===== src/rtl/clk_div_ctrl_if.sv =====
// Rate-configuration handshake between control logic (master) and the divider (slave).
interface clk_div_ctrl_if #(
  parameter int W = 27
);
  logic         cfg_valid;
  logic [W-1:0] cfg_half;
  logic         cfg_ready;

  modport master (output cfg_valid, output cfg_half, input  cfg_ready);
  modport slave  (input  cfg_valid, input  cfg_half, output cfg_ready);
endinterface


===== src/rtl/clk_div_ctrl.sv =====
// Run/stop divided-clock generator with a rate port whose updates land only on
// full-period boundaries, so consumers never see a runt pulse.
module clk_div_ctrl #(
  parameter int W            = 27,
  parameter int DEFAULT_HALF = 50000000
) (
  input  logic           clk_in,
  input  logic           rst,
  input  logic           en,
  clk_div_ctrl_if.slave  cfg,
  output logic           clk_out,
  output logic           tick,
  output logic           busy,
  output logic           err
);

  typedef enum logic [1:0] {IDLE, RUN, STOP} state_t;

  state_t       state_q;
  logic [W-1:0] cnt_q, half_q, pend_q;
  logic         clk_q, tick_q, busy_q, err_q, rdy_q;

  logic acc, acc_ok, bnd, count, fall, to_idle, idle_now;

  always_comb begin
    acc      = cfg.cfg_valid && rdy_q;
    acc_ok   = acc && (cfg.cfg_half != '0);
    bnd      = cnt_q >= half_q;
    // STOP keeps counting only to finish a high phase, or when re-armed by en
    count    = (state_q == RUN) || ((state_q == STOP) && (en || clk_q));
    fall     = count && bnd && clk_q;
    to_idle  = (state_q == STOP) && !en && (!clk_q || bnd);
    idle_now = (state_q == IDLE) || to_idle;
  end

  always_ff @(posedge clk_in or negedge rst) begin
    if (!rst) begin
      state_q <= IDLE;
      cnt_q   <= W'(1);
      half_q  <= W'(DEFAULT_HALF);
      pend_q  <= '0;
      clk_q   <= 1'b0;
      tick_q  <= 1'b0;
      busy_q  <= 1'b0;
      err_q   <= 1'b0;
      rdy_q   <= 1'b1;
    end else begin
      err_q  <= acc && !acc_ok;
      tick_q <= count && bnd && !clk_q;

      unique case (state_q)
        IDLE:    if (en) state_q <= RUN;
        RUN:     if (!en) state_q <= STOP;
        STOP:    if (en) state_q <= RUN;
                 else if (to_idle) state_q <= IDLE;
        default: state_q <= IDLE;
      endcase

      if (count) begin
        if (bnd) begin
          cnt_q <= W'(1);
          clk_q <= ~clk_q;
        end else begin
          cnt_q <= cnt_q + W'(1);
        end
      end else begin
        cnt_q <= W'(1);
        clk_q <= 1'b0;
      end

      // Counter is parked at 1 whenever idle_now holds, so a direct write is safe.
      // rdy_q gates acceptance, so acc_ok and busy_q are never both set.
      if (acc_ok && idle_now) begin
        half_q <= cfg.cfg_half;
      end else if (acc_ok) begin
        pend_q <= cfg.cfg_half;
        busy_q <= 1'b1;
        rdy_q  <= 1'b0;
      end else if (busy_q && (fall || to_idle)) begin
        half_q <= pend_q;
        busy_q <= 1'b0;
        rdy_q  <= 1'b1;
      end
    end
  end

  assign clk_out       = clk_q;
  assign tick          = tick_q;
  assign busy          = busy_q;
  assign err           = err_q;
  assign cfg.cfg_ready = rdy_q;

endmodule


===== src/flat_wrapper.sv =====
// flat-port wrapper written by rule: the top's interface ports become plain ports
module clk_div_ctrl_flat 
#(
  parameter int W            = 27,
  parameter int DEFAULT_HALF = 50000000
)
  (clk_in, rst, en, clk_out, tick, busy, err, cfg_cfg_valid, cfg_cfg_half, cfg_cfg_ready);
  clk_div_ctrl_if #(.W(W)) cfg_i ();
  input  logic clk_in;
  input  logic rst;
  input  logic en;
  output logic clk_out;
  output logic tick;
  output logic busy;
  output logic err;
  input wire logic [$bits(cfg_i.cfg_valid)-1:0] cfg_cfg_valid;
  input wire logic [$bits(cfg_i.cfg_half)-1:0] cfg_cfg_half;
  output wire logic [$bits(cfg_i.cfg_ready)-1:0] cfg_cfg_ready;
  assign cfg_i.cfg_valid = cfg_cfg_valid;
  assign cfg_i.cfg_half = cfg_cfg_half;
  assign cfg_cfg_ready = cfg_i.cfg_ready;
  clk_div_ctrl #(.W(W), .DEFAULT_HALF(DEFAULT_HALF)) u_core (.clk_in(clk_in), .rst(rst), .en(en), .cfg(cfg_i), .clk_out(clk_out), .tick(tick), .busy(busy), .err(err));
endmodule

===== config.mk =====
export PLATFORM = asap7
export DESIGN_NAME = clk_div_ctrl_flat
export DESIGN_NICKNAME = d
export VERILOG_FILES = /design/src/rtl/clk_div_ctrl_if.sv /design/src/rtl/clk_div_ctrl.sv /design/src/flat_wrapper.sv
export SDC_FILE = /design/constraint.sdc
export NUM_CORES = 1
export LEC_CHECK = 0
export ABC_CLOCK_PERIOD_IN_PS = 1560
export BUFFER_PORTS_ARGS = -buffer_cell BUFx2_ASAP7_75t_R
export CAP_MARGIN = 20
export CORE_MARGIN = 0.75
export CORE_UTILIZATION = 48
export CORNER = WC
export CTS_BUF_LIST = BUFx16f_ASAP7_75t_R
export DETAILED_ROUTE_END_ITERATION = 12
export PLACE_DENSITY = 0.68
export SLEW_MARGIN = 20
export SYNTH_ARGS = -nofsm -noshare
export SYNTH_HDL_FRONTEND = slang
export SYNTH_SLANG_ARGS = --single-unit

===== constraint.sdc =====
# times in ps, capacitances in fF
create_clock -name clk_in -period 1560 [get_ports clk_in]
set_input_delay 156 -clock clk_in [delete_from_list [all_inputs] [get_ports clk_in]]
set_output_delay 156 -clock clk_in [all_outputs]
set_load 10 [all_outputs]

===== asap7_excerpts/config.mk =====
# Some lines of asap7/config.mk
# A value set with ?= is a default, which the design's own settings replace.
export DONT_USE_CELLS          = *x1p*_ASAP7* *xp*_ASAP7*
export DONT_USE_CELLS          += SDF* ICG*
export PLACE_DENSITY ?= 0.60
export MIN_ROUTING_LAYER       ?= M2
export MIN_CLK_ROUTING_LAYER   ?= M4
export MAX_ROUTING_LAYER       ?= M7

===== asap7_excerpts/tech.lef =====
# Some lines of asap7/lef/asap7_tech_1x_201209.lef
LAYER M1
  TYPE ROUTING ;
  DIRECTION VERTICAL ;
  PITCH 0.036 ;
  WIDTH 0.018 ;
END M1
LAYER M2
  TYPE ROUTING ;
  DIRECTION HORIZONTAL ;
  WIDTH 0.018 ;
  PITCH 0.045 0.036 ;
END M2
LAYER M3
  TYPE ROUTING ;
  DIRECTION VERTICAL ;
  PITCH 0.036 ;
  WIDTH 0.018 ;
END M3
LAYER M4
  TYPE ROUTING ;
  DIRECTION HORIZONTAL ;
  PITCH 0.048 ;
  WIDTH 0.024 ;
END M4
LAYER M5
  TYPE ROUTING ;
  DIRECTION VERTICAL ;
  PITCH 0.048 ;
  WIDTH 0.024 ;
END M5
LAYER M6
  TYPE ROUTING ;
  DIRECTION HORIZONTAL ;
  PITCH 0.064 ;
  WIDTH 0.032 ;
END M6
LAYER M7
  TYPE ROUTING ;
  DIRECTION VERTICAL ;
  PITCH 0.064 ;
  WIDTH 0.032 ;
  TYPE ROUTING ;
  DIRECTION VERTICAL ;
END M7
# Some lines of asap7/lef/asap7sc7p5t_28_R_1x_220121a.lef
SITE asap7sc7p5t
  CLASS CORE ;
  SIZE 0.054 BY 0.270 ;
END asap7sc7p5t

===== asap7_excerpts/setRC.tcl =====
# Some lines of asap7/setRC.tcl
# Resistance in kohm and capacitance in fF, per um of wire. Final timing uses extracted values instead.
set_layer_rc -layer M2 -resistance 4.62311E-02 -capacitance 1.84542E-01
set_layer_rc -layer M3 -resistance 3.63251E-02 -capacitance 1.53955E-01
set_layer_rc -layer M4 -resistance 2.03083E-02 -capacitance 1.89434E-01
set_layer_rc -layer M5 -resistance 1.93005E-02 -capacitance 1.71593E-01
set_layer_rc -layer M6 -resistance 1.18619E-02 -capacitance 1.76146E-01
set_layer_rc -layer M7 -resistance 1.25311E-02 -capacitance 1.47030E-01
set_wire_rc -signal -resistance 3.23151E-02 -capacitance 1.73323E-01
set_wire_rc -clock -resistance 5.13971E-02 -capacitance 1.44549E-01

===== asap7_excerpts/cells.lib =====
/* Parts of the Liberty data used for synthesis and timing (excerpt, values as in the source). It
   holds, for a selection of cell families, the type with the most total area after synthesis. It
   also covers part of the worst setup path after layout. Delay tables are given for some arcs of
   that path, cut to the rows and columns near its slews and loads. Where several tables fit an
   arc's edges, the slowest sets its delay; tables that set no delay on this path are left out. All
   files have the units and conditions of the first. Other cells, attributes and tables are omitted.
   */
/* asap7/lib/NLDM/asap7sc7p5t_AO_RVT_SS_nldm_211120.lib.gz */
library (asap7sc7p5t_AO_RVT_SS_nldm_211120) {
  delay_model : table_lookup;
  capacitive_load_unit (1,ff);
  leakage_power_unit : "1pW";
  time_unit : "1ps";
  voltage_unit : "1V";
  input_threshold_pct_fall : 50;
  input_threshold_pct_rise : 50;
  nom_temperature : 100;
  nom_voltage : 0.63;
  output_threshold_pct_fall : 50;
  output_threshold_pct_rise : 50;
  slew_lower_threshold_pct_fall : 10;
  slew_lower_threshold_pct_rise : 10;
  slew_upper_threshold_pct_fall : 90;
  slew_upper_threshold_pct_rise : 90;
  operating_conditions (PVT_0P63V_100C) {
    process : 1;
    temperature : 100;
    voltage : 0.63;
  }
  lu_table_template (delay_template_7x7_x1) {
    variable_1 : input_net_transition;
    variable_2 : total_output_net_capacitance;
  }
  cell (AO221x1_ASAP7_75t_R) {
    area : 0.1458;
    pin (Y) {
      direction : output;
      function : "(A1 * A2) + (B1 * B2) + (C)";
      timing () {
        related_pin : "A2";
        timing_sense : positive_unate;
        timing_type : combinational;
        when : "(A1 * !B1 * !B2 * !C)";
        cell_rise (delay_template_7x7_x1) {
          index_1 ("20, 40");
          index_2 ("0.72, 1.44, 2.88");
          values ( \
            "41.3295, 47.2351, 57.4805", \
            "46.5535, 52.443, 62.4797" \
          );
        }
      }
    }
    pin (A1) {
      direction : input;
      capacitance : 0.437155;
    }
    pin (A2) {
      direction : input;
      capacitance : 0.404668;
    }
    pin (B1) {
      direction : input;
      capacitance : 0.483656;
    }
    pin (B2) {
      direction : input;
      capacitance : 0.451061;
    }
    pin (C) {
      direction : input;
      capacitance : 0.447895;
    }
  }
}
/* asap7/lib/NLDM/asap7sc7p5t_INVBUF_RVT_SS_nldm_220122.lib.gz */
library (asap7sc7p5t_INVBUF_RVT_SS_nldm_211120) {
  lu_table_template (delay_template_7x7_x1) {
    variable_1 : input_net_transition;
    variable_2 : total_output_net_capacitance;
  }
  cell (BUFx2_ASAP7_75t_R) {
    area : 0.0729;
    pin (Y) {
      direction : output;
      function : "A";
      timing () {
        related_pin : "A";
        timing_sense : positive_unate;
        timing_type : combinational;
        cell_rise (delay_template_7x7_x1) {
          index_1 ("20, 40, 80, 160, 320");
          index_2 ("11.52, 23.04");
          values ( \
            "63.53, 100.531", \
            "70.2806, 107.291", \
            "80.8792, 117.768", \
            "95.437, 132.318", \
            "115.442, 152.355" \
          );
        }
      }
    }
    pin (A) {
      direction : input;
      capacitance : 0.5065;
    }
  }
}
/* asap7/lib/NLDM/asap7sc7p5t_OA_RVT_SS_nldm_211120.lib.gz */
library (asap7sc7p5t_OA_RVT_SS_nldm_211120) {
  lu_table_template (delay_template_7x7_x1) {
    variable_1 : input_net_transition;
    variable_2 : total_output_net_capacitance;
  }
  cell (OA211x2_ASAP7_75t_R) {
    area : 0.11664;
    pin (Y) {
      direction : output;
      function : "(A1 * B * C) + (A2 * B * C)";
      timing () {
        related_pin : "C";
        timing_sense : positive_unate;
        timing_type : combinational;
        when : "(A1 * !A2 * B)";
        cell_rise (delay_template_7x7_x1) {
          index_1 ("10, 20");
          index_2 ("1.44, 2.88");
          values ( \
            "40.7108, 47.2193", \
            "42.9382, 49.4566" \
          );
        }
      }
    }
    pin (A1) {
      direction : input;
      capacitance : 0.452518;
    }
    pin (A2) {
      direction : input;
      capacitance : 0.481403;
    }
    pin (B) {
      direction : input;
      capacitance : 0.364942;
    }
    pin (C) {
      direction : input;
      capacitance : 0.375156;
    }
  }
  cell (OA21x2_ASAP7_75t_R) {
    area : 0.10206;
    leakage_power () {
      value : 2495.68;
    }
    pin (Y) {
      direction : output;
      function : "(A1 * B) + (A2 * B)";
    }
    pin (A1) {
      direction : input;
      capacitance : 0.513005;
    }
    pin (A2) {
      direction : input;
      capacitance : 0.542924;
    }
    pin (B) {
      direction : input;
      capacitance : 0.531608;
    }
  }
}
/* asap7/lib/NLDM/asap7sc7p5t_SEQ_RVT_SS_nldm_220123.lib */
library (asap7sc7p5t_SEQ_RVT_SS_nldm_220123) {
  cell (DFFASRHQNx1_ASAP7_75t_R) {
    area : 0.37908;
    leakage_power () {
      value : 4004.39;
    }
    pin (QN) {
      direction : output;
      function : "IQN";
    }
    pin (CLK) {
      direction : input;
      capacitance : 0.433982;
    }
    pin (D) {
      direction : input;
      capacitance : 0.527811;
    }
    pin (RESETN) {
      direction : input;
      capacitance : 0.704025;
    }
    pin (SETN) {
      direction : input;
      capacitance : 1.02641;
    }
    ff (IQN,IQNN) {
      clear : "!SETN";
      clocked_on : "CLK";
      next_state : "!D";
      preset : "!RESETN";
    }
  }
}
/* asap7/lib/NLDM/asap7sc7p5t_SIMPLE_RVT_SS_nldm_211120.lib.gz */
library (asap7sc7p5t_SIMPLE_RVT_SS_nldm_211120) {
  lu_table_template (delay_template_7x7_x1) {
    variable_1 : input_net_transition;
    variable_2 : total_output_net_capacitance;
  }
  cell (AND4x1_ASAP7_75t_R) {
    area : 0.10206;
    pin (Y) {
      direction : output;
      function : "(A * B * C * D)";
      timing () {
        related_pin : "D";
        timing_sense : positive_unate;
        timing_type : combinational;
        cell_rise (delay_template_7x7_x1) {
          index_1 ("10, 20");
          index_2 ("1.44, 2.88, 5.76");
          values ( \
            "51.027, 62.0362, 81.602", \
            "52.9465, 63.9305, 83.499" \
          );
        }
      }
    }
    pin (A) {
      direction : input;
      capacitance : 0.553061;
    }
    pin (B) {
      direction : input;
      capacitance : 0.510941;
    }
    pin (C) {
      direction : input;
      capacitance : 0.507309;
    }
    pin (D) {
      direction : input;
      capacitance : 0.526481;
    }
  }
  cell (NAND2x1_ASAP7_75t_R) {
    area : 0.08748;
    leakage_power () {
      value : 1019.9;
    }
    pin (Y) {
      direction : output;
      function : "(!A) + (!B)";
    }
    pin (A) {
      direction : input;
      capacitance : 0.924899;
    }
    pin (B) {
      direction : input;
      capacitance : 0.924444;
    }
  }
  cell (XNOR2x2_ASAP7_75t_R) {
    area : 0.16038;
    pin (Y) {
      direction : output;
      function : "(A * B) + (!A * !B)";
      timing () {
        related_pin : "B";
        timing_sense : negative_unate;
        timing_type : combinational;
        when : "!A";
        cell_rise (delay_template_7x7_x1) {
          index_1 ("40, 80");
          index_2 ("1.44, 2.88, 5.76");
          values ( \
            "52.4053, 57.6436, 67.4198", \
            "60.2124, 65.4359, 75.0696" \
          );
        }
      }
    }
    pin (A) {
      direction : input;
      capacitance : 0.902191;
    }
    pin (B) {
      direction : input;
      capacitance : 0.858791;
    }
  }
}

==> Yosys cells after proc, flatten, opt, wreduce, memory -nomap -nowiden <==
Index checks and enable logic that the tools add are counted.
{ "totals": {"regBits": 88, "input_bits": 31, "out_inout_bits": 5, "elab_cells": 63} }
{ "classes": {"add_sub_neg": 1, "order_cmp": 1, "eq_ne": 7, "mux": 16, "n_bitwise": 2, "reduce_logical": 27} }
{ "ops": {"columns": ["cell", "count"], "rows": [
  ["27-bit 2-to-1 mux", 5],
  ["27-bit by 1-bit adder with 27-bit output, second input constant", 1],
  ["27-bit greater-or-equal comparator", 1],
  ["27-bit nonzero test", 1],
  ["1-bit logical AND", 11],
  ["2-bit 2-to-1 mux", 4],
  ["1-bit 2-to-1 mux", 6],
  ["2-bit != test, second input constant", 3],
  ["2-bit one-hot mux with 3 select lines", 1],
  ["2-bit AND reduction", 3],
  ["1-bit logical OR", 5],
  ["2-bit nonzero test", 2],
  ["1-bit zero test", 3],
  ["3-bit by 2-bit != test with 1-bit output, second input constant", 1],
  ["3-bit AND reduction", 1],
  ["2-bit by 1-bit == test with 1-bit output, second input constant", 1],
  ["2-bit == test, second input constant", 1],
  ["2-bit zero test", 1],
  ["2-bit by 1-bit != test with 1-bit output, second input constant", 1],
  ["1-bit NOT", 2]
]} }

==> Longest topological paths before layout <==
{ "logic_depth": {"ltp_word": 10, "depth_mapped": 12, "depth_no_buf": 9} }

==> Worst setup path after synthesis <==
Ideal clock, no wire load.
{ "synth_timing": {"kind": "flip-flop to flip-flop", "start": "register u_core.cnt_q[0]", "end": "register u_core.cnt_q[26]", "setup_ps": 34.0, "arrival_ps": 686.3, "required_time_ps": 1526.0, "path_slack_ps": 839.7, "stages_incl_launch_ff": 10, "path_buffers": 0, "period_less_slack_ps": 720.3, "cell_sequence": "DFFASRHQNx1 -> OR5x2 -> OR4x2 -> OR3x2 -> OR4x2 -> OR3x1 -> OR3x1 -> OR3x1 -> OAI21x1 -> AND2x2"} }
{ "synth_between": {"elab_chain_cells": 3, "elab_cells_between_ends": 4, "classes_between": "add/sub: 1; order compare: 1; mux: 2"} }
{ "synth_rtl": {"columns": ["element", "line_no", "text"], "rows": [
  ["start, declared", "clk_div_ctrl.sv:20", "logic [W-1:0] cnt_q, half_q, pend_q;"],
  ["start signal, assigned", "clk_div_ctrl.sv:64", "cnt_q <= cnt_q + W'(1);"],
  ["27-bit by 1-bit adder with 27-bit output / 27-bit greater-or-equal comparator (equally long branches)", "clk_div_ctrl.sv:64, clk_div_ctrl.sv:28", null],
  ["27-bit 2-to-1 mux (*)", "clk_div_ctrl.sv:60", "if (bnd) begin"],
  ["27-bit 2-to-1 mux (*)", "clk_div_ctrl.sv:59", "if (count) begin"]
]} }
Every way passes the cells marked *; elsewhere a longest branch is shown, timed or not.
A chain may end at the register's enable or synchronous reset.

==> Final worst setup path <==
{ "layout_timing": {"start": "register u_core.cnt_q[26]", "end": "register u_core.pend_q[19]"} }
{ "layout_between": {"elab_chain_cells": 7} }
{ "layout_rtl": {"columns": ["element", "line_no", "text"], "rows": [
  ["27-bit greater-or-equal comparator", "clk_div_ctrl.sv:28", "bnd = cnt_q >= half_q;"],
  ["1-bit logical OR", "clk_div_ctrl.sv:32", "to_idle = (state_q == STOP) && !en && (!clk_q || bnd);"],
  ["1-bit logical AND", "clk_div_ctrl.sv:32", null],
  ["1-bit logical OR", "clk_div_ctrl.sv:33", "idle_now = (state_q == IDLE) || to_idle;"],
  ["1-bit logical AND", "clk_div_ctrl.sv:73", "if (acc_ok && idle_now) begin"],
  ["1-bit NOT (no source line)", null, null],
  ["2-bit AND reduction (no source line)", null, null],
  ["end signal, assigned", "clk_div_ctrl.sv:76", "pend_q <= cfg.cfg_half;"],
  ["end, declared", "clk_div_ctrl.sv:20", null]
]} }
No other way between the ends.

==> Cells and area after synthesis, for the excerpt's cell types <==
{ "synth_cell_usage": {"columns": ["cell", "count", "total_area_um2"], "rows": [
  ["DFFASRHQNx1", 88, 33.359],
  ["NAND2x1", 58, 5.074],
  ["OA21x2", 31, 3.164],
  ["AO221x1", 20, 2.916],
  ["OA211x2", 20, 2.333],
  ["XNOR2x2", 14, 2.245],
  ["BUFx2", 21, 1.531],
  ["AND4x1", 4, 0.408],
  ["other types (28)", 236, 20.164],
  ["total", 492, 71.194]
]} }

==> Slew, load and delay along the final worst setup path <==
With extracted wires. A load is pins plus wire; the timer also models wire resistance, so a delay can differ from the table's value at that load.
{ "layout_path_start": {"kind": "flip-flop to flip-flop", "launch_clock_arrival_ps": 65.8} }
{ "layout_path_arcs": {"columns": ["cell", "pins", "edge_in_out", "wire_delay_in_ps", "input_slew_ps", "fanout", "output_load_fF", "arc_delay_ps"], "rows": [
  ["DFFASRHQNx1", "CLK->QN", "rise->fall", 0.0, 17.4, 3, 2.74, 107.1],
  ["XNOR2x2", "B->Y", "fall->rise", 0.2, 58.9, 1, 0.48, 52.6],
  ["OA211x2", "C->Y", "rise->rise", 0.0, 14.4, 3, 2.49, 46.4],
  ["OA211x2", "B->Y", "rise->rise", 0.2, 30.0, 1, 0.58, 41.6],
  ["AND4x1", "D->Y", "rise->rise", 0.0, 17.3, 3, 2.33, 59.1],
  ["AND4x1", "A->Y", "rise->rise", 0.3, 45.8, 2, 1.48, 56.5],
  ["AO221x1", "A2->Y", "rise->rise", 0.1, 33.8, 1, 0.82, 45.8],
  ["BUFx2", "A->Y", "rise->rise", 0.1, 22.5, 32, 21.72, 95.0],
  ["AO21x2", "A1->Y", "rise->rise", 5.2, 169.5, 35, 29.67, 147.1],
  ["BUFx2", "A->Y", "rise->rise", 2.3, 233.5, 22, 19.87, 130.1],
  ["OA21x2", "A2->Y", "rise->rise", 2.9, 156.2, 1, 0.85, 61.0]
]} }
{ "layout_capture": {"arrival_ps": 919.4, "required_time_ps": 1594.7, "path_slack_ps": 675.3} }

==> key figures <==
Outcome
  – Run status: completed

CTS
  – Worst-path clk slew: 17 ps
  – Num CTS Buffers: 9
  – Clock buffer depth: 2
  – Clock Latency Late Sink: 67 ps
  – TritonCTS Sinks: 88
  – TritonCTS clock tree: built
  – Setup bufs post-CTS: 0
  – Clock root cell: BUFx16f
  – PostCTS Resize Cnt: 0
  – Cts hold-fix bufs: 0
  – Htree depth: 3

Layout
  – Cell area after layout: 82.7 um2
  – Commonest non-fill, non-tap cells in the layout: DFFASRHQNx1, TIEHIx1, INVx1
  – Final net count: 643
  – Antenna cell count: 0
  – Final core utilization: 0.573
  – Layout cell share with drive strength beyond 1: 0.285
  – Fillcell total: 774
  – P&R area growth vs syn: 16.2%
  – Fin cells: 705

Floorplanning
  – Die area: 187 um2
  – Die H: 13.7 um
  – # rows: 44
  – Starting density of the core: 0.493
  – Core footprint: 144 um2
  – Die Wd: 13.7 um
  – Top-Level Pins: 36

Power
  – Sw frac: 0.314
  – Comb pwr share: 0.330
  – Flop pwr share: 0.409
  – Total chip power: 207 uW
  – Pint: 141 uW
  – Max IR drop VDD: 0.982 mV
  – Leakage power: 794 nW
  – Part of the power in the clock network: 0.261
  – Power Density: 2500 mW/mm2
  – NetSw: 64.9 uW

Min path
  – Hold Crit Depth: 1
  – Hold Path Class: flip-flop to flip-flop
  – WHS Endpoint: u_core.busy
  – Min-Delay Startpoint: u_core.busy

Job
  – MaxCap Viol Count: 0

Global routing
  – Vias in the first global route: 4410
  – GR Overflow Total: 0
  – Total Routing Usage GR: 0.0920
  – GR Util M3: 0.170
  – Largest net degree at the start of global routing: 57
  – M2 Use GR: 0.233
  – M4 Resource Use GR: 0.0221
  – First-pass GRT wire length: 2150 um
  – GRT busiest layer: M2

Placed design
  – Dpl cells: 689
  – IO Port Bufs: 35
  – Post-DP HPWL: 964 um
  – Routability cong.: 0.535
  – Placement Setup Slack: 681 ps
  – Placed cell areas: 79.3 um2

Critical path
  – Startpoint Class: flip-flop
  – Reg2reg start: u_core.cnt_q[26]
  – Setup CP Type: flip-flop to flip-flop
  – CP endpoint kind: flip-flop
  – Worst r2r path cells: 10
  – Arr. time, crit path: 919 ps
  – CP max FO: 35
  – Register-to-register setup slack: 675 ps
  – Required @ worst endpoint: 1595 ps
  – R2r endpoint: u_core.pend_q[19]

Logic synthesis
  – Synth area leader: DFFASRHQNx1
  – Post-Syn Area: 71.2 um2
  – Synth Register Bits: 88
  – Post-synth cell types: 36
  – Yosys warns: 1
  – Post-synth top area share: 0.469
  – Sequential-to-total area share from yosys stat: 0.469
  – Mapped Cells: 492
  – Top cells by area, synth: DFFASRHQNx1, NAND2x1, OA21x2
  – Syn Area/Cell: 0.145 um2

STA
  – Max frequency: 1130 MHz
  – Worst Max-Slew Pin Slew: 235 ps
  – RSZ-0062 raised after global routing: false
  – Hold WS: 97.9 ps
  – Final period util: 0.567
  – Hold Violations, Final: 0
  – Slew margin rel.: 0.265
  – Clock skew: 5.71 ps
  – Fin Setup TNS: 0 ps
  – Min Tclk post-route: 885 ps
  – Setup violations, final: 0
  – Post-route setup slack: 675 ps
  – Slew Viols, Final: 0

Route
  – Post-route ant nets: 0
  – Wire per inst: 1.89 um
  – Overall routed net length: 1330 um
  – Vias: 4888
  – Drt initial violations: 100
  – DRT Pass-1 Iters: 3
  – Residual DRC count: 0
  – Drt via density: 6.93
worst max-delay path, cell delays in order (launching register included):
cell,delay [ps]
DFFASRHQNx1,107
XNOR2x2,53
OA211x2,46
OA211x2,42
AND4x1,59
AND4x1,57
AO221x1,46
BUFx2,95
AO21x2,147
BUFx2,130
OA21x2,61
registers in the layout (all words and copies together) (netlist names):
signal	count
u_core.cfg.cfg_ready	1
u_core.clk_out	1
u_core.cnt_q	27
u_core.state_q	2
u_core.half_q	27
u_core.busy	1
u_core.tick	1
u_core.err	1
u_core.pend_q	27
how the worst max path moves through the flow:
stage / startpoint / to / cells after the start
final: u_core.cnt_q[26] / u_core.pend_q[19] / 10
after global routing: u_core.cnt_q[26] / u_core.pend_q[19] / 10
after CTS: u_core.cnt_q[8] / u_core.pend_q[26] / 11
after detailed placement: u_core.cnt_q[26] / u_core.pend_q[19] / 10
after global placement: u_core.cnt_q[26] / u_core.pend_q[25] / 10
after floorplan: u_core.cnt_q[0] / u_core.cnt_q[26] / 9
final cells by class:
type,instances,area [um2],share of cell area
multi-input combinational,311,33.2,0.401
clock buffer,9,2.89,0.0349
sequential,88,33.4,0.403
tie,88,3.85,0.0465
timing repair buffer,43,3.28,0.0397
inverter,71,3.11,0.0375
tap,88,2.57,0.0310
clock inverter,7,0.496,0.00599
Yosys cell counts:
library cell	number
OR3x2	1
DFFASRHQNx1	88
OR3x1	10
XNOR2x2	14
OR5x2	1
BUFx2	21
AO221x1	20
AND4x1	4
AOI21x1	2
AOI22x1	2
AO211x2	1
OAI22x1	1
AO21x1	33
INVx1	71
OR2x4	6
OR4x2	3
NOR3x1	1
AO22x1	3
MAJx2	1
OA211x2	20
NAND2x1	58
AND3x1	30
XNOR2x1	1
AO222x2	3
TIEHIx1	1
AND2x4	1
OA22x2	2
NOR2x1	2
XOR2x2	1
OA222x2	4
AND2x2	22
OAI21x1	21
OR4x1	5
OR2x2	4
OR5x1	3
OA21x2	31
power groups by stage:
stage | logic, mW | clock network [mW] | registers, mW
floorplan | 0.0607 | 0 | 0.0825
global placement | 0.0670 | 0 | 0.0850
detailed placement | 0.0679 | 0 | 0.0853
CTS | 0.0682 | 0.0544 | 0.0846
global route | 0.0717 | 0.0560 | 0.0860
finish | 0.0682 | 0.0539 | 0.0846
cells by family after synthesis:
group,synth area share
other cells,0.000614
simple gates,0.195
flops,0.469
buf+inv,0.0651
fa+ha+maj,0.00184
xor+xnor,0.0362
compound gates,0.233
layer usage:
layer  part of all wire  up-vias  wire, um
M7                    0        -         0
M6                    0        0         0
M5                0.026        0        34
M4                0.081       37       107
M3                 0.48      240       633
M2                 0.42     2763       554
M1                    -     1848         -
No activity file was read; power rests on OpenSTA's default activity.
